<file path="src/rtl/hack_pkg.sv">
// Shared types and widths for the Hack boot/run sequencer.
// HACK_HALT_DETECT_EN (see hack_boot_ctrl) enables the idle-loop detector.
package hack_pkg;

  localparam int INSTR_W         = 16;
  localparam int HACK_ROM_ADDR_W = 15;

  typedef enum logic [2:0] {
    ST_IDLE,
    ST_LOAD,
    ST_FLUSH,
    ST_RUN,
    ST_HALT,
    ST_ERR
  } boot_state_t;

endpackage

</file>
<file path="src/rtl/hack_halt_detect.sv">
// Idle-loop detector: flags a halt once pc has repeated with period 1 or 2
// for HALT_CYCLES consecutive cycles. Only built under HACK_HALT_DETECT_EN.
module hack_halt_detect
  import hack_pkg::*;
#(
  parameter int HALT_CYCLES = 4
) (
  input  logic               clk,
  input  logic               reset,
  input  logic               clr,
  input  logic [INSTR_W-1:0] pc,
  output logic               halt
);

  localparam int CNT_W = $clog2(HALT_CYCLES + 1);

  logic [INSTR_W-1:0] pc_d1;
  logic [INSTR_W-1:0] pc_d2;
  logic               valid_d1;
  logic               valid_d2;
  logic [CNT_W-1:0]   hcnt;
  logic               match;

  // Comparing against pc two cycles back catches both a self-jump and a two-word loop.
  assign match = valid_d2 && (pc == pc_d2);
  assign halt  = match && (hcnt == CNT_W'(HALT_CYCLES - 1));

  always_ff @(posedge clk) begin
    if (reset || clr) begin
      pc_d1    <= '0;
      pc_d2    <= '0;
      valid_d1 <= 1'b0;
      valid_d2 <= 1'b0;
      hcnt     <= '0;
    end else begin
      pc_d1    <= pc;
      pc_d2    <= pc_d1;
      valid_d1 <= 1'b1;
      valid_d2 <= valid_d1;
      hcnt     <= match ? hcnt + 1'b1 : '0;
    end
  end

endmodule

</file>
<file path="src/rtl/hack_boot_ctrl.sv">
// Boot and run sequencer: streams a program into instruction ROM, then runs the CPU.
// Define HACK_HALT_DETECT_EN to build the idle-loop halt detector and HALT state.
module hack_boot_ctrl
  import hack_pkg::*;
#(
  parameter int ADDR_W      = HACK_ROM_ADDR_W,
  parameter int HALT_CYCLES = 4
) (
  input  logic               clk,
  input  logic               reset,
  input  logic               start,
  input  logic               in_valid,
  output logic               in_ready,
  input  logic [INSTR_W-1:0] in_data,
  input  logic               in_last,
  output logic               rom_we,
  output logic [ADDR_W-1:0]  rom_addr,
  output logic [INSTR_W-1:0] rom_wdata,
  input  logic [INSTR_W-1:0] pc,
  output logic               cpu_reset,
  output logic               done,
  output logic               err,
  output logic [31:0]        run_cycles
);

  boot_state_t       state;
  boot_state_t       next;
  logic [ADDR_W-1:0] wcnt;
  logic              hs;
  logic              load_entry;
  logic              halt;

`ifdef HACK_HALT_DETECT_EN
  hack_halt_detect #(
    .HALT_CYCLES(HALT_CYCLES)
  ) u_halt_detect (
    .clk  (clk),
    .reset(reset),
    .clr  (state != ST_RUN),
    .pc   (pc),
    .halt (halt)
  );
`else
  logic unused_cfg;
  assign halt       = 1'b0;
  assign done       = 1'b0;
  assign unused_cfg = (^pc) ^ (HALT_CYCLES > 0);
`endif

  assign in_ready   = (state == ST_LOAD);
  assign hs         = in_ready && in_valid;
  assign load_entry = (next == ST_LOAD) && (state != ST_LOAD);

  // start in RUN outranks a halt seen in the same cycle.
  always_comb begin
    next = state;
    case (state)
      ST_IDLE:  if (start) next = ST_LOAD;
      ST_LOAD: begin
        if (hs) begin
          if (in_last)         next = ST_FLUSH;
          else if (&wcnt)      next = ST_ERR;
        end
      end
      ST_FLUSH: next = ST_RUN;
      ST_RUN: begin
        if (start)             next = ST_LOAD;
        else if (halt)         next = ST_HALT;
      end
      ST_HALT:  if (start) next = ST_LOAD;
      ST_ERR:   if (start) next = ST_LOAD;
      default:  next = ST_IDLE;
    endcase
  end

  // Status outputs are decoded from the next state so they line up with the state register.
  always_ff @(posedge clk) begin
    if (reset) begin
      state      <= ST_IDLE;
      cpu_reset  <= 1'b1;
      err        <= 1'b0;
`ifdef HACK_HALT_DETECT_EN
      done       <= 1'b0;
`endif
      rom_we     <= 1'b0;
      rom_addr   <= '0;
      rom_wdata  <= '0;
      wcnt       <= '0;
      run_cycles <= '0;
    end else begin
      state     <= next;
      cpu_reset <= (next != ST_RUN);
      err       <= (next == ST_ERR);
`ifdef HACK_HALT_DETECT_EN
      done      <= (next == ST_HALT);
`endif
      rom_we    <= hs;
      if (hs) begin
        rom_addr  <= wcnt;
        rom_wdata <= in_data;
        wcnt      <= wcnt + 1'b1;
      end
      if (load_entry) begin
        wcnt       <= '0;
        run_cycles <= '0;
      end else if ((state == ST_RUN) && (run_cycles != 32'hFFFF_FFFF)) begin
        run_cycles <= run_cycles + 32'd1;
      end
    end
  end

endmodule

</file>
<file path="config.mk">
export PLATFORM = ihp-sg13g2
export DESIGN_NAME = hack_boot_ctrl
export DESIGN_NICKNAME = d
export VERILOG_FILES = /design/src/rtl/hack_pkg.sv /design/src/rtl/hack_halt_detect.sv /design/src/rtl/hack_boot_ctrl.sv
export SDC_FILE = /design/constraint.sdc
export NUM_CORES = 1
export LEC_CHECK = 0
export ABC_AREA = 1
export BUFFER_PORTS_ARGS = -buffer_cell sg13g2_buf_2
export CAP_MARGIN = 20
export CORE_UTILIZATION = 41
export CTS_CLUSTER_DIAMETER = 120
export DETAILED_ROUTE_END_ITERATION = 7
export PLACE_DENSITY_LB_ADDON = 0.2
export SETUP_SLACK_MARGIN = 0.15
export SLEW_MARGIN = 15
export SYNTH_ARGS = -nofsm -noshare
export SYNTH_HDL_FRONTEND = slang
export SYNTH_SLANG_ARGS = --single-unit
</file>
<file path="constraint.sdc">
create_clock -name clk -period 1.9 [get_ports clk]
set_input_delay 0.19 -clock clk [delete_from_list [all_inputs] [get_ports clk]]
set_output_delay 0.19 -clock clk [all_outputs]
set_load 0.01 [all_outputs]
</file>
* Word-level counts from Yosys, hierarchy flattened
Index checks and enable logic that the tools add are counted.
Word-level totals: output and inout port bits 68, bits in latches 0, memories kept 0, bits of input ports 37, flip-flop bits (word level) 84, memory bits (read-only) 0, RAM bits 0, word-level logic and storage cells 32
Cells by class: muxes and demuxes 5, bitwise logic cells 0, shifts and indexed selects 0, add/sub/neg operators 2, $lt $le $gt $ge 0, div/mod/pow operators 0, equality and inequality tests 10, multiply operators 0, reduce and logical (&&, ||, !) cells 7
Operators with widths (count):
- $add A32 B1 Y32 const B | 1
- $ne A32 B32 Y1 const B | 1
- $add A15 B1 Y15 const B | 1
- $reduce_and A15 Y1 | 1
- $mux W3 | 4
- $eq A3 B3 Y1 const B | 3
- $pmux W3 S3 | 1
- $eq A3 B1 Y1 const B | 2
- $eq A3 B2 Y1 const B | 2
- $reduce_or A4 Y1 | 1
- $logic_and A1 B1 Y1 | 3
- $logic_not A3 Y1 | 1
- $ne A3 B1 Y1 const B | 1
- $ne A3 B2 Y1 const B | 1
- $reduce_or A2 Y1 | 1

* Logic depth before layout (Yosys ltp)
Gate-level depths: netlist of run 1.
depth after elaboration 8, gate-level depth with buffers 13

* Worst setup path before layout of run 1
OpenSTA, ideal clock, no wires.
kind register -> register, start point reg run_cycles[0], end point reg run_cycles[8], path slack 0.362 ns, arrival 1.417 ns, clock period less this slack 1.538 ns, path buffers 1, library setup time 0.120 ns, cell stages (with the launch flop) 13, cells stage by stage dfrbpq_1 nand2_2 nor2b_2 nand4_1 nor3_2 nand3_1 nor3_2 nand3_1 nand2_2 inv_4 buf_4 a21oi_1 nor2_1
Between the ends: word-level cells in the longest chain between the ends 2
Ends and longest elaborated chain:
- start: declaration | line hack_boot_ctrl.sv:23 | output logic [31:0] run_cycles
- start signal: assignment | line hack_boot_ctrl.sv:107 | run_cycles <= run_cycles + 32'd1;
- branches (longest 2 deep; another with $add A32 B1 Y32)
Several ways; the timed one is not identified. A chain may end at the register's enable or synchronous reset.

* Final worst setup path of run 1
start point reg run_cycles[0], end point reg run_cycles[19]
The elaborated chain is that of the path after synthesis.

==> results of run 1 <==
## cell type report
class | instances | area, sq um
multi-input combinational | 290 | 2636
fill | 990 | 7434
clock inverter | 12 | 65.32
sequential | 84 | 4130
inverter | 74 | 419.1
clock buffer | 17 | 391.9
timing repair buffer | 145 | 1334
tie | 85 | 616.9
## kinds of logic (layout without fill, tap and decap cells)
kind of cell           Yosys count  after routing  synth area share, %
XOR/XNOR                         8              8                1.606
other                            2             85               0.2008
buffers and inverters           93            248                7.907
AND/OR/NAND/NOR                182            182                20.81
AO/OA/AOI/OAI                  100            100                12.55
flip-flops                      84             84                56.93
## registers in the layout, summed over array words and instances (netlist names)
register    flops
run_cycles     32
rom_wdata      16
rom_addr       15
wcnt           15
state           3
cpu_reset       1
err             1
rom_we          1
## cells in the final DEF, fill, tap and decap left out, types with 5 or more instances in the layout
master    count
buf_8        21
nand2_1      47
dfrbpq_1     76
nand3_1      16
nor2_1       57
buf_2        94
nor3_1       13
tiehi        84
dfrbpq_2      8
nand2_2       9
nor3_2       10
nand4_1       8
buf_1        42
nor2_2        6
a21oi_1      57
buf_4         5
xnor2_1       6
inv_1        81
o21ai_1      43
nor2b_1       5
## worst paths after layout
kind                                    start        endpoint  slack [ns]
worst max-delay path            run_cycles[0]  run_cycles[19]        0.24
worst min-delay path                    reset     rom_addr[0]        0.06
worst max register to register  run_cycles[0]  run_cycles[19]        0.24
worst min register to register  rom_wdata[11]   rom_wdata[11]        0.29
## where the power goes
part / total (mW) / switching [mW] / internal, mW
clock: 1.12 / 0.462 / 0.653
sequential: 2.47 / 0.0153 / 2.45
combinational: 0.236 / 0.139 / 0.0968
## per-stage QoR
step	utilization [%]	worst slack [ns]	hold slack (ns)	area [sq um]	std cells
after CTS	54.25	0.1506	0.03246	9237	687
after detailed placement	51.02	0.08420	0.2803	8687	650
final	56.34	0.2391	0.05726	9593	707
after floorplan	-	0.3621	0.2701	7831	552
after global placement	51.02	0.1349	0.2745	8687	650
after global routing	56.34	0.05159	0.02269	9593	707
## worst register-to-register path, stage delays in order, from the launching register on
cell and delay (ns):
dfrbpq_2 0.21, buf_1 0.07, nand3_1 0.15, nor3_2 0.14, nand2_2 0.11, nor3_2 0.13
nand2_1 0.12, nor2b_2 0.08, nand2_2 0.08, nor3_2 0.10, nand3_1 0.16, nor2_1 0.10
nor2_1 0.05, nor2_1 0.04
## what timing repair did
item                                    CTS  global route
endpoints found under the setup margin   31            46
setup buffers                             8            20
resized for setup                         8            48
pin swaps                                 5            15
## routing by layer
| layer | vias up | part of all wire [%] |
|---|---|---|
| Metal5 | - | 0 |
| Metal4 | 0 | 1.7 |
| Metal3 | 50 | 44 |
| Metal2 | 1498 | 55 |
| Metal1 | 1955 | - |
==> out/qor_table.md, run 1 <==
| Group | Item | This run |
|:---|:---|:---|
| outcome | Status | complete, but fails checks |
| outcome | Failing checks | max-fanout violations |
| floorplanning | Io pins | 105 |
| yosys | Top_reg_cell synth | dfrbpq_1 |
| yosys | Cell with the most instances after synthesis | dfrbpq_1 |
| setup path | Kind of cell adding the most delay to the critical path | simple AND/OR/NAND/NOR gates |
| setup path | Startpoint type of the worst setup path | register |
| job | Number of max-cap violations | 0 |
| placement | Final weighted congestion of routability-driven global placement | 0.4766 |
| grt | Metal4 Use GR | 0.01615% |
| setup path | Slowest cell on the critical path | dfrbpq_2 |
| drt | Drt initial violations | 173 |
| yosys | Cell count after synthesis | 469 |
| power and ir drop | Overall power of the completed layout | 3.819 mW |
| floorplanning | Area of the core | 0.01703 sq mm |
| setup path | Crit-path cells | buf_1 -> nand3_1 -> nor3_2 -> nand2_2 -> nor3_2 -> nand2_1 -> nor2b_2 -> nand2_2 -> nor3_2 -> nand3_1 -> nor2_1 -> nor2_1 -> nor2_1 |
| drt | Wire length on Metal2 | 7319 um |
| setup path | Critical Setup Path Class | register to register |
| finish | Share of layout cells above drive strength 1 | 22.91% |
| drt | WL Metal4 | 227 um |
| grt | Wire length of the first global-routing pass | 21460 um |
| grt | Initial antenna violation count | 0 |
| floorplanning | Starting utilization of the core area | 42.46% |
| power and ir drop | Reported leakage power | 501.7 nW |
| grt | Maximum number of pins on one net before global-route repair | 17 |
| floorplanning | Area of the die | 0.02815 sq mm |
| yosys | Post-synthesis instance area | 0.007229 sq mm |
| grt | Most used routing layer | Metal2 |
| drt | Router iterations before antenna repair | 4 |
| drt | Average wire per standard cell | 18.99 um |
| timing | Min Tclk post-route | 1.661 ns |
| setup path | Required time of the worst setup path | 2.11 ns |
| timing | Fin Clk Skew | 0.007996 ns |
| timing | Tcrit/Tclk final | 87.41% |
| drt | Remaining design rule violation count | 0 |
| timing | Count of endpoints failing hold in the final timing report | 0 |
| placement | Port buffer count | 87 |
| setup path | Crit. path cell count | 13 |
| drt | Final antenna-violating net count | 0 |
| cts | Cell at the root of the clock tree | buf_4 |
| timing | Sum of negative setup slack | 0 ns |
| setup path | Stage delay of the slowest cell on the critical path | 0.21 ns |
| finish | Area Growth Syn to Fin | 32.71% |
| cts | H-Tree Level Count | 4 |
| grt | Global router's overall resource usage | 6.557% |
| floorplanning | Horizontal die dimension | 167.8 um |
| grt | Metal2 Track Usage GR | 16.38% |
| floorplanning | # rows | 34 |
| floorplanning | Die H | 167.8 um |
| timing | Setup repair after global routing missed its margin | yes |
| cts | TritonCTS clock tree | built |
| setup path | Critical Path AT | 1.87 ns |
| power and ir drop | Ratio of total power to cell area | 398.1 mW/mm^2 |
| timing | Least-Margin Pin Slew | 0.2965 ns |
| setup path | Max Fanout on Critical Path | 5 |
| yosys | Part of the Yosys area used for sequential elements | 56.93% |
| cts | Max Buffers Root-to-Sink | 2 |
| drt | Number of vias per cell after detailed routing | 4.955 |
| yosys | Number of warnings reported in the yosys synthesis log | 1 |
| grt | Via count of the first global-routing pass | 3536 |
| placement | HPWL after DPL | 10350 um |
| drt | Detailed-routed wire length on Metal3 | 5879 um |
| timing | Number of pins exceeding their max-slew limit in the final report | 0 |
| yosys | Most instantiated cells after synthesis | 84 x dfrbpq_1, 72 x inv_1, 62 x nor2_1, 57 x a21oi_1, 53 x nand2_1 |
| yosys | Area contributors post-synth | dfrbpq_1 57%, a21oi_1 7.2%, nor2_1 6.2%, inv_1 5.4%, o21ai_1 5.4% |
| setup path | R2R depth | 13 |
| cts | Register clock-pin slew on the reported worst setup and hold paths | 0.04 ns |
| yosys | Count of unique library cells instantiated by Yosys | 28 |
| timing | Remaining max-slew budget at the tightest pin | 88.17% |
| cts | Clock latency on the worst-skew pair | 0.33 ns |
| finish | ANT cells | 0 |
| grt | Remaining global-route overflow | 0 |
| cts | Cts bufs inserted | 17 |
| drt | Number of vias after detailed routing | 3503 |
| yosys | Proportion of netlist area held by the largest area contributor | 56.93% |
| yosys | Average cell area after synthesis | 15.41 sq um |
| finish | Final #Nets | 734 |
| grt | Metal3 global-route usage | 10.48% |
| setup path | Setup crit end kind | register |
| power and ir drop | Peak supply drop | 4976 uV |
| min path | Min-delay worst type | input port to register |
| cts | Clock Sink Count | 84 |
| drt | Routed Wire Length | 13430 um |
| timing | Final setup viols | 0 |
| yosys | Flip-flop and latch count after synthesis | 84 |
| min path | Hold Crit Depth | 2 |
| timing | Number of max-fanout violations in the final report | 1 |
| setup path | Worst Path Buf+Inv | 1 |
| yosys | Largest area contributor in the netlist | dfrbpq_1 |
| timing | Max Fclk | 602.1 MHz |
| cts | # hold bufs at CTS | 0 |
| floorplanning | Number of tap cells added at floorplan | 0 |
No activity file was read; power rests on OpenSTA's default activity.
==> inputs of run 2 (changes only) <==
PLACE_DENSITY = 0.67   (was unset)
PLACE_DENSITY_LB_ADDON = unset   (was 0.2)
clock period = 1.46 ns   (was 1.9 ns; I/O delays follow)
==> out/qor_table.md, run 2 (synthesized netlist as in run 1, its figures left out) <==
| Group | Item | This run | Change |
|:---|:---|:---|:---|
| outcome | Status | complete, but fails checks | unchanged |
| outcome | Failing checks | max-fanout violations, negative setup slack | was max-fanout violations |
| drt | Drt initial violations | 193 | was 173 |
| floorplanning | Area of the die | 0.02815 sq mm | unchanged |
| cts | Clock Sink Count | 84 | unchanged |
| min path | Hold Crit Depth | 3 | was 2 |
| floorplanning | Number of tap cells added at floorplan | 0 | unchanged |
| cts | Clock latency on the worst-skew pair | 0.34 ns | was 0.33 ns |
| timing | Remaining max-slew budget at the tightest pin | 88.66% | was 88.17% |
| floorplanning | Area of the core | 0.01703 sq mm | unchanged |
| finish | Area occupied by registers | 0.004126 sq mm | was 0.004130 sq mm |
| setup path | Required time of the worst setup path | 1.69 ns | was 2.11 ns |
| floorplanning | # rows | 34 | unchanged |
| setup path | Max Fanout on Critical Path | 4 | was 5 |
| timing | Min Tclk post-route | 1.597 ns | was 1.661 ns |
| timing | Post-layout worst setup margin | -0.1371 ns | was 0.2391 ns |
| grt | Remaining global-route overflow | 0 | unchanged |
| finish | Most frequent cells in the layout | 100 x buf_2, 84 x buf_1, 84 x tiehi | was 94 x buf_2, 84 x tiehi, 81 x inv_1 |
| finish | Share of layout cells above drive strength 1 | 30.23% | was 22.91% |
| cts | Cts bufs inserted | 17 | unchanged |
| finish | Largest register FFs | 32 | unchanged |
| finish | Register name with the most flops | run_cycles | unchanged |
| placement | Port buffer count | 87 | unchanged |
| power and ir drop | Overall power of the completed layout | 5.109 mW | was 3.819 mW |
| finish | Share of the core filled with cells | 62.89% | was 56.34% |
| timing | Count of endpoints failing hold in the final timing report | 0 | unchanged |
| floorplanning | Horizontal die dimension | 167.8 um | unchanged |
| floorplanning | Io pins | 105 | unchanged |
| timing | Fin Clk Skew | 0.005482 ns | was 0.007996 ns |
| setup path | Launch instance of the worst register-to-register path | run_cycles[1] | was run_cycles[0] |
| timing | Tcrit/Tclk final | 109.4% | was 87.41% |
| drt | Remaining design rule violation count | 0 | unchanged |
| finish | Most frequent standard cell in the layout excluding fill and tap cells | buf_2 | unchanged |
| grt | Initial antenna violation count | 0 | unchanged |
| setup path | R2R depth | 13 | unchanged |
| finish | Area of the multi-input gates | 0.002903 sq mm | was 0.002636 sq mm |
| timing | Setup repair after global routing missed its margin | yes | unchanged |
| finish | Registers with the most flip-flops | run_cycles: 32 flops, rom_wdata: 16 flops | unchanged |
| timing | Number of max-fanout violations in the final report | 1 | unchanged |
| grt | Global router's overall resource usage | 7.382% | was 6.557% |
| cts | Max Buffers Root-to-Sink | 2 | unchanged |
| cts | Cell at the root of the clock tree | buf_4 | unchanged |
| power and ir drop | Peak supply drop | 6340 uV | was 4976 uV |
| floorplanning | Starting utilization of the core area | 42.46% | unchanged |
| timing | Least-Margin Pin Slew | 0.2844 ns | was 0.2965 ns |
| grt | Wire length of the first global-routing pass | 24060 um | was 21460 um |
| finish | Final #Nets | 798 | was 734 |
| grt | Via count of the first global-routing pass | 3862 | was 3536 |
| setup path | Critical Setup Path Class | register to register | unchanged |
| min path | Destination of the worst hold path | rom_wdata[9] | was rom_addr[0] |
| drt | Wire length on Metal2 | 8988 um | was 7319 um |
| drt | Number of vias per cell after detailed routing | 4.984 | was 4.955 |
| timing | Final setup viols | 32 | was 0 |
| job | Number of max-cap violations | 0 | unchanged |
| drt | Final antenna-violating net count | 0 | unchanged |
| cts | H-Tree Level Count | 4 | unchanged |
| min path | Startpoint of the tightest hold check path | in_data[9] | was reset |
| finish | ANT cells | 0 | unchanged |
| min path | Min-delay worst type | input port to register | unchanged |
| placement | HPWL after DPL | 10820 um | was 10350 um |
| grt | Maximum number of pins on one net before global-route repair | 17 | unchanged |
| drt | Routed Wire Length | 15290 um | was 13430 um |
| power and ir drop | Ratio of total power to cell area | 477.1 mW/mm^2 | was 398.1 mW/mm^2 |
| timing | Max Fclk | 626.1 MHz | was 602.1 MHz |
| setup path | Critical Path AT | 1.82 ns | was 1.87 ns |
| drt | WL Metal4 | 326 um | was 227 um |
| setup path | Stage delay of the slowest cell on the critical path | 0.20 ns | was 0.21 ns |
| placement | Final weighted congestion of routability-driven global placement | 0.4825 | was 0.4766 |
| setup path | Crit-path cells | nand2_2 -> nor2b_2 -> nand4_1 -> nor3_2 -> nand3_1 -> nor3_2 -> nand3_1 -> nand2_2 -> buf_1 -> buf_1 -> nor2b_2 -> nor2_2 -> nor2_2 | was buf_1 -> nand3_1 -> nor3_2 -> nand2_2 -> nor3_2 -> nand2_1 -> nor2b_2 -> nand2_2 -> nor3_2 -> nand3_1 -> nor2_1 -> nor2_1 -> nor2_1 |
| setup path | R2R Setup Slk | -0.14 ns | was 0.24 ns |
| drt | Average wire per standard cell | 19.76 um | was 18.99 um |
| finish | Fillcell total | 937 | was 990 |
| finish | Area Growth Syn to Fin | 48.14% | was 32.71% |
| setup path | Startpoint type of the worst setup path | register | unchanged |
| power and ir drop | Reported leakage power | 449.9 nW | was 501.7 nW |
| floorplanning | Die H | 167.8 um | unchanged |
| cts | TritonCTS clock tree | built | unchanged |
| timing | Number of pins exceeding their max-slew limit in the final report | 0 | unchanged |
| setup path | Setup crit end kind | register | unchanged |
| cts | Register clock-pin slew on the reported worst setup and hold paths | 0.04 ns | about the same |
| drt | Router iterations before antenna repair | 5 | was 4 |
| drt | Detailed-routed wire length on Metal3 | 5979 um | was 5879 um |
| drt | Number of vias after detailed routing | 3858 | was 3503 |
| setup path | Worst r2r dst | run_cycles[1] | was run_cycles[19] |
| setup path | Slowest cell on the critical path | dfrbpq_2 | unchanged |
run 2: routing by layer:
| layer | vias up | global-route usage (%) | share of wire, % |
|---|---|---|---|
| Metal4 | 0 | 0 | 2.1 |
| Metal5 | - | 0 | 0 |
| Metal2 | 1699 | 19.98 | 59 |
| Metal1 | 2090 | - | - |
| Metal3 | 69 | 10.64 | 39 |
run 2: worst max-delay path by stage:
stage	start	endpoint	slack, ns	cells after the start
3_5_place_dp	run_cycles[1]	run_cycles[19]	-0.17	12
6_report	run_cycles[1]	run_cycles[1]	-0.14	13
3_3_place_gp	wcnt[2]	run_cycles[23]	-0.08	12
2_1_floorplan	run_cycles[1]	run_cycles[8]	-0.04	12
5_1_grt	run_cycles[1]	run_cycles[10]	-0.28	12
4_1_cts	run_cycles[1]	run_cycles[24]	-0.06	12
run 2: where the power goes:
part | total [mW] | internal, mW | switching [mW]
clock | 1.51 | 0.874 | 0.635
combinational | 0.389 | 0.180 | 0.209
sequential | 3.21 | 3.19 | 0.0205
total | 5.11 | 4.25 | 0.864
run 2: final cells by class:
type | count | area share [%]
repair buffers | 209 | 19.99
tie cells | 85 | 5.761
multi-input cells | 290 | 27.11
inverters | 74 | 4.134
flip-flops and latches | 84 | 38.53
clock inverters | 12 | 0.6100
clock buffers | 20 | 3.863
run 2: critical path, delay by kind of cell (launching register included):
kind / cells / cell delay, ns
buf+inv: 2 / 0.17
simple gates: 11 / 1.11
flops: 1 / 0.20
run 2: through the flow:
stage	instances	cell area, sq um	TNS [ns]	hold WS (ns)	setup WS [ns]
after floorplan	552	7896	-0.3505	0.2698	-0.03801
after global placement	703	9219	-2.093	0.2749	-0.07888
after detailed placement	703	9219	-3.641	0.2782	-0.1712
after CTS	758	10300	-1.183	0.0007183	-0.06375
after global routing	774	10710	-8.904	0.001618	-0.2769
final	774	10710	-2.587	0.02477	-0.1371
run 2: timing repair:
item,in CTS,in global routing
endpoints found under the setup margin,54,60
endpoints found under the hold margin,9,0
gates resized for setup,62,48
setup buffers,17,16
pin swaps,18,27
gates cloned,0,0
hold buffers,6,0
==> inputs of run 3 (changes only) <==
==> constraint.sdc (replaced) <==
create_clock -name clk -period 1.46 [get_ports clk]
set_input_delay 0.365 -clock clk [delete_from_list [all_inputs] [get_ports clk]]
set_output_delay 0.365 -clock clk [all_outputs]
set_load 0.01 [all_outputs]
==> out/qor_table.md, run 3 (synthesized netlist as in run 1, its figures left out) <==
| Group | Item | This run | Change |
|:---|:---|:---|:---|
| outcome | Status | complete, but fails checks | unchanged |
| outcome | Failing checks | max-fanout violations, negative setup slack | unchanged |
| placement | Port buffer count | 87 | unchanged |
| power and ir drop | Overall power of the completed layout | 5.060 mW | was 5.109 mW |
| setup path | Setup crit end kind | register | unchanged |
| power and ir drop | Reported net switching power | 0.8454 mW | was 0.8638 mW |
| finish | ANT cells | 0 | unchanged |
| setup path | Crit. path cell count | 21 | was 13 |
| setup path | Max Fanout on Critical Path | 3 | was 4 |
| timing | Remaining max-slew budget at the tightest pin | 90.46% | was 88.66% |
| drt | Drt initial violations | 208 | was 193 |
| setup path | Slowest cell on the critical path | dfrbpq_2 | unchanged |
| timing | Count of endpoints failing hold in the final timing report | 0 | unchanged |
| setup path | Required time of the worst setup path | 1.68 ns | was 1.69 ns |
| finish | Share of layout cells above drive strength 1 | 25.51% | was 30.23% |
| power and ir drop | Combinational fraction of design power | 6.9% | was 7.6% |
| setup path | Kind of cell adding the most delay to the critical path | buffers and inverters | was simple AND/OR/NAND/NOR gates |
| drt | Router iterations before antenna repair | 4 | was 5 |
| cts | Cell at the root of the clock tree | buf_4 | unchanged |
| setup path | R2R depth | 21 | was 13 |
| finish | Share of the core filled with cells | 61.50% | was 62.89% |
| grt | Via count of the first global-routing pass | 3899 | was 3862 |
| finish | Layout Cells excl Fill | 784 | was 774 |
| setup path | Most frequent cell on the critical path | buf_1 |  |
| job | Number of max-cap violations | 0 | unchanged |
| setup path | Launch instance of the worst register-to-register path | run_cycles[0] | was run_cycles[1] |
| timing | Min Tclk post-route | 1.580 ns | was 1.597 ns |
| power and ir drop | Fraction of power spent switching nets | 16.71% | was 16.91% |
| grt | Remaining global-route overflow | 0 | unchanged |
| cts | Max Buffers Root-to-Sink | 2 | unchanged |
| setup path | Startpoint type of the worst setup path | register | unchanged |
| setup path | Start point of the critical path | run_cycles[0] | was run_cycles[1] |
| finish | Most frequent cells in the layout | 110 x buf_1, 98 x buf_2, 84 x tiehi | was 100 x buf_2, 84 x buf_1, 84 x tiehi |
| timing | Final setup viols | 33 | was 32 |
| cts | # hold bufs at CTS | 0 | was 6 |
| timing | Least-Margin Pin Slew | 0.2392 ns | was 0.2844 ns |
| drt | Average wire per standard cell | 18.26 um | was 19.76 um |
| timing | Fin Clk Skew | 0.006703 ns | was 0.005482 ns |
| drt | Routed Wire Length | 14320 um | was 15290 um |
| floorplanning | Die H | 167.8 um | unchanged |
| setup path | Critical Setup Path Class | register to register | unchanged |
| floorplanning | Io pins | 105 | unchanged |
| min path | Hold Crit Depth | 2 | was 3 |
| timing | Min Hold Slack | 0.2246 ns | was 0.02477 ns |
| power and ir drop | Ratio of total power to cell area | 483.2 mW/mm^2 | was 477.1 mW/mm^2 |
| floorplanning | Horizontal die dimension | 167.8 um | unchanged |
| drt | Final antenna-violating net count | 0 | unchanged |
| drt | Number of vias per cell after detailed routing | 4.755 | was 4.984 |
| setup path | Stage delay of the slowest cell on the critical path | 0.20 ns | about the same |
| drt | Remaining design rule violation count | 0 | unchanged |
| finish | Register name with the most flops | run_cycles | unchanged |
| finish | Final #Nets | 809 | was 798 |
| finish | Area Growth Syn to Fin | 44.85% | was 48.14% |
| min path | Startpoint of the tightest hold check path | reset | was in_data[9] |
| grt | Global router's overall resource usage | 7.255% | was 7.382% |
| timing | Number of pins exceeding their max-slew limit in the final report | 0 | unchanged |
| timing | Sum of negative setup slack | -1.826 ns | was -2.587 ns |
| cts | Clock latency on the worst-skew pair | 0.34 ns | about the same |
| floorplanning | Area of the die | 0.02815 sq mm | unchanged |
| power and ir drop | Part of the total power dissipated in sequential elements | 63.4% | was 62.8% |
| placement | HPWL after DPL | 10820 um | about the same |
| power and ir drop | Peak supply drop | 7092 uV | was 6340 uV |
| cts | Cts bufs inserted | 17 | unchanged |
| floorplanning | Starting utilization of the core area | 42.46% | unchanged |
| finish | Most frequent standard cell in the layout excluding fill and tap cells | buf_1 | was buf_2 |
| min path | Min-delay worst type | input port to register | unchanged |
| finish | Fillcell total | 927 | was 937 |
| timing | Max Fclk | 633.1 MHz | was 626.1 MHz |
| grt | Initial antenna violation count | 0 | unchanged |
| cts | TritonCTS clock tree | built | unchanged |
| floorplanning | Area of the core | 0.01703 sq mm | unchanged |
| cts | Clock Sink Count | 84 | unchanged |
| setup path | Critical Path AT | 1.79 ns | was 1.82 ns |
| finish | Post-route cell area | 0.01047 sq mm | was 0.01071 sq mm |
| placement | Setup slack at placement | -0.1943 ns | was -0.1712 ns |
| finish | Largest register FFs | 32 | unchanged |
| drt | Number of vias after detailed routing | 3728 | was 3858 |
| finish | Registers with the most flip-flops | run_cycles: 32 flops, rom_wdata: 16 flops | unchanged |
| placement | Number of cells after detailed placement | 711 | was 703 |
| floorplanning | # rows | 34 | unchanged |
| placement | Final weighted congestion of routability-driven global placement | 0.4824 | was 0.4825 |
| grt | Wire length of the first global-routing pass | 23590 um | was 24060 um |
| timing | Tcrit/Tclk final | 108.2% | was 109.4% |
| grt | Maximum number of pins on one net before global-route repair | 17 | unchanged |
| power and ir drop | Clock share of power | 29.6% | was 29.5% |
| floorplanning | Number of tap cells added at floorplan | 0 | unchanged |
| placement | Area after DPL | 0.009246 sq mm | was 0.009219 sq mm |
| timing | Post-layout worst setup margin | -0.1196 ns | was -0.1371 ns |
| power and ir drop | Pint | 4.214 mW | was 4.245 mW |
| timing | Number of max-fanout violations in the final report | 1 | unchanged |
| cts | Register clock-pin slew on the reported worst setup and hold paths | 0.04 ns | about the same |
| cts | H-Tree Level Count | 4 | unchanged |
| power and ir drop | Reported leakage power | 462.4 nW | was 449.9 nW |
| timing | Setup repair after global routing missed its margin | yes | unchanged |
| setup path | Crit-path cells | nand2_2 -> nor2b_2 -> buf_1 -> buf_1 -> buf_1 -> buf_1 -> buf_1 -> buf_1 -> buf_1 -> buf_1 -> buf_1 -> buf_1 -> buf_1 -> buf_1 -> buf_1 -> buf_1 -> buf_2 -> nand2_2 -> inv_1 -> a21oi_2 -> nor2_1 | was nand2_2 -> nor2b_2 -> nand4_1 -> nor3_2 -> nand3_1 -> nor3_2 -> nand3_1 -> nand2_2 -> buf_1 -> buf_1 -> nor2b_2 -> nor2_2 -> nor2_2 |
| setup path | Worst Path Buf+Inv | 16 | was 2 |
==> run 3: cell count changes in the layout (fill, tap and decap cells not counted), sizes merged <==
| cell | change |
|---|---|
| dlygate4sd3 | -6 |
| buf | +16 |
==> run 3: worst paths after layout <==
kind,endpoint,slack (ns)
max,run_cycles[4],-0.12
min,rom_addr[13],0.22
max reg2reg,run_cycles[4],-0.12
min reg2reg,rom_wdata[11],0.28
==> run 3: worst reg2reg max path, stage by stage (launching register included) <==
cell	delay, ns
dfrbpq_2	0.20
nand2_2	0.06
nor2b_2	0.06
buf_1	0.07
buf_1	0.06
buf_1	0.06
buf_1	0.06
buf_1	0.06
buf_1	0.06
buf_1	0.06
buf_1	0.06
buf_1	0.07
buf_1	0.06
buf_1	0.06
buf_1	0.06
buf_1	0.06
buf_1	0.06
buf_2	0.07
nand2_2	0.05
inv_1	0.05
a21oi_2	0.05
nor2_1	0.05
==> run 3: metal layers <==
metal | global-route usage, % | wire length (um)
Metal2 | 19.01 | 8037
Metal3 | 10.87 | 5886
Metal4 | 0.09691 | 394
Metal5 | 0 | 0
==> run 3: cell type report <==
cell class / count / area (sq um) / share of cell area (%)
Timing Repair Buffer: 220 / 2029 / 19.37
Clock buffer: 19 / 406.4 / 3.881
Sequential cell: 84 / 4128 / 39.42
Tie cell: 85 / 616.9 / 5.892
Inverter: 74 / 435.5 / 4.159
Clock inverter: 12 / 65.32 / 0.6238
Multi-Input combinational cell: 290 / 2791 / 26.65
==> run 3: power by group through the flow <==
stage | Combinational (mW) | Sequential (mW) | Clock, mW
3_3_place_gp | 0.286 | 3.24 | 0
4_1_cts | 0.331 | 3.21 | 1.54
3_5_place_dp | 0.291 | 3.24 | 0
5_1_grt | 0.395 | 3.21 | 1.64
6_report | 0.351 | 3.21 | 1.50
2_1_floorplan | 0.148 | 3.25 | 0
==> run 3: repair_timing <==
| item | in CTS | in global routing |
|---|---|---|
| pin swaps | 18 | 14 |
| endpoints found under the setup margin | 47 | 58 |
| gates resized for setup | 49 | 23 |
| setup buffers | 38 | 4 |
| endpoints found under the hold margin | 0 | 0 |
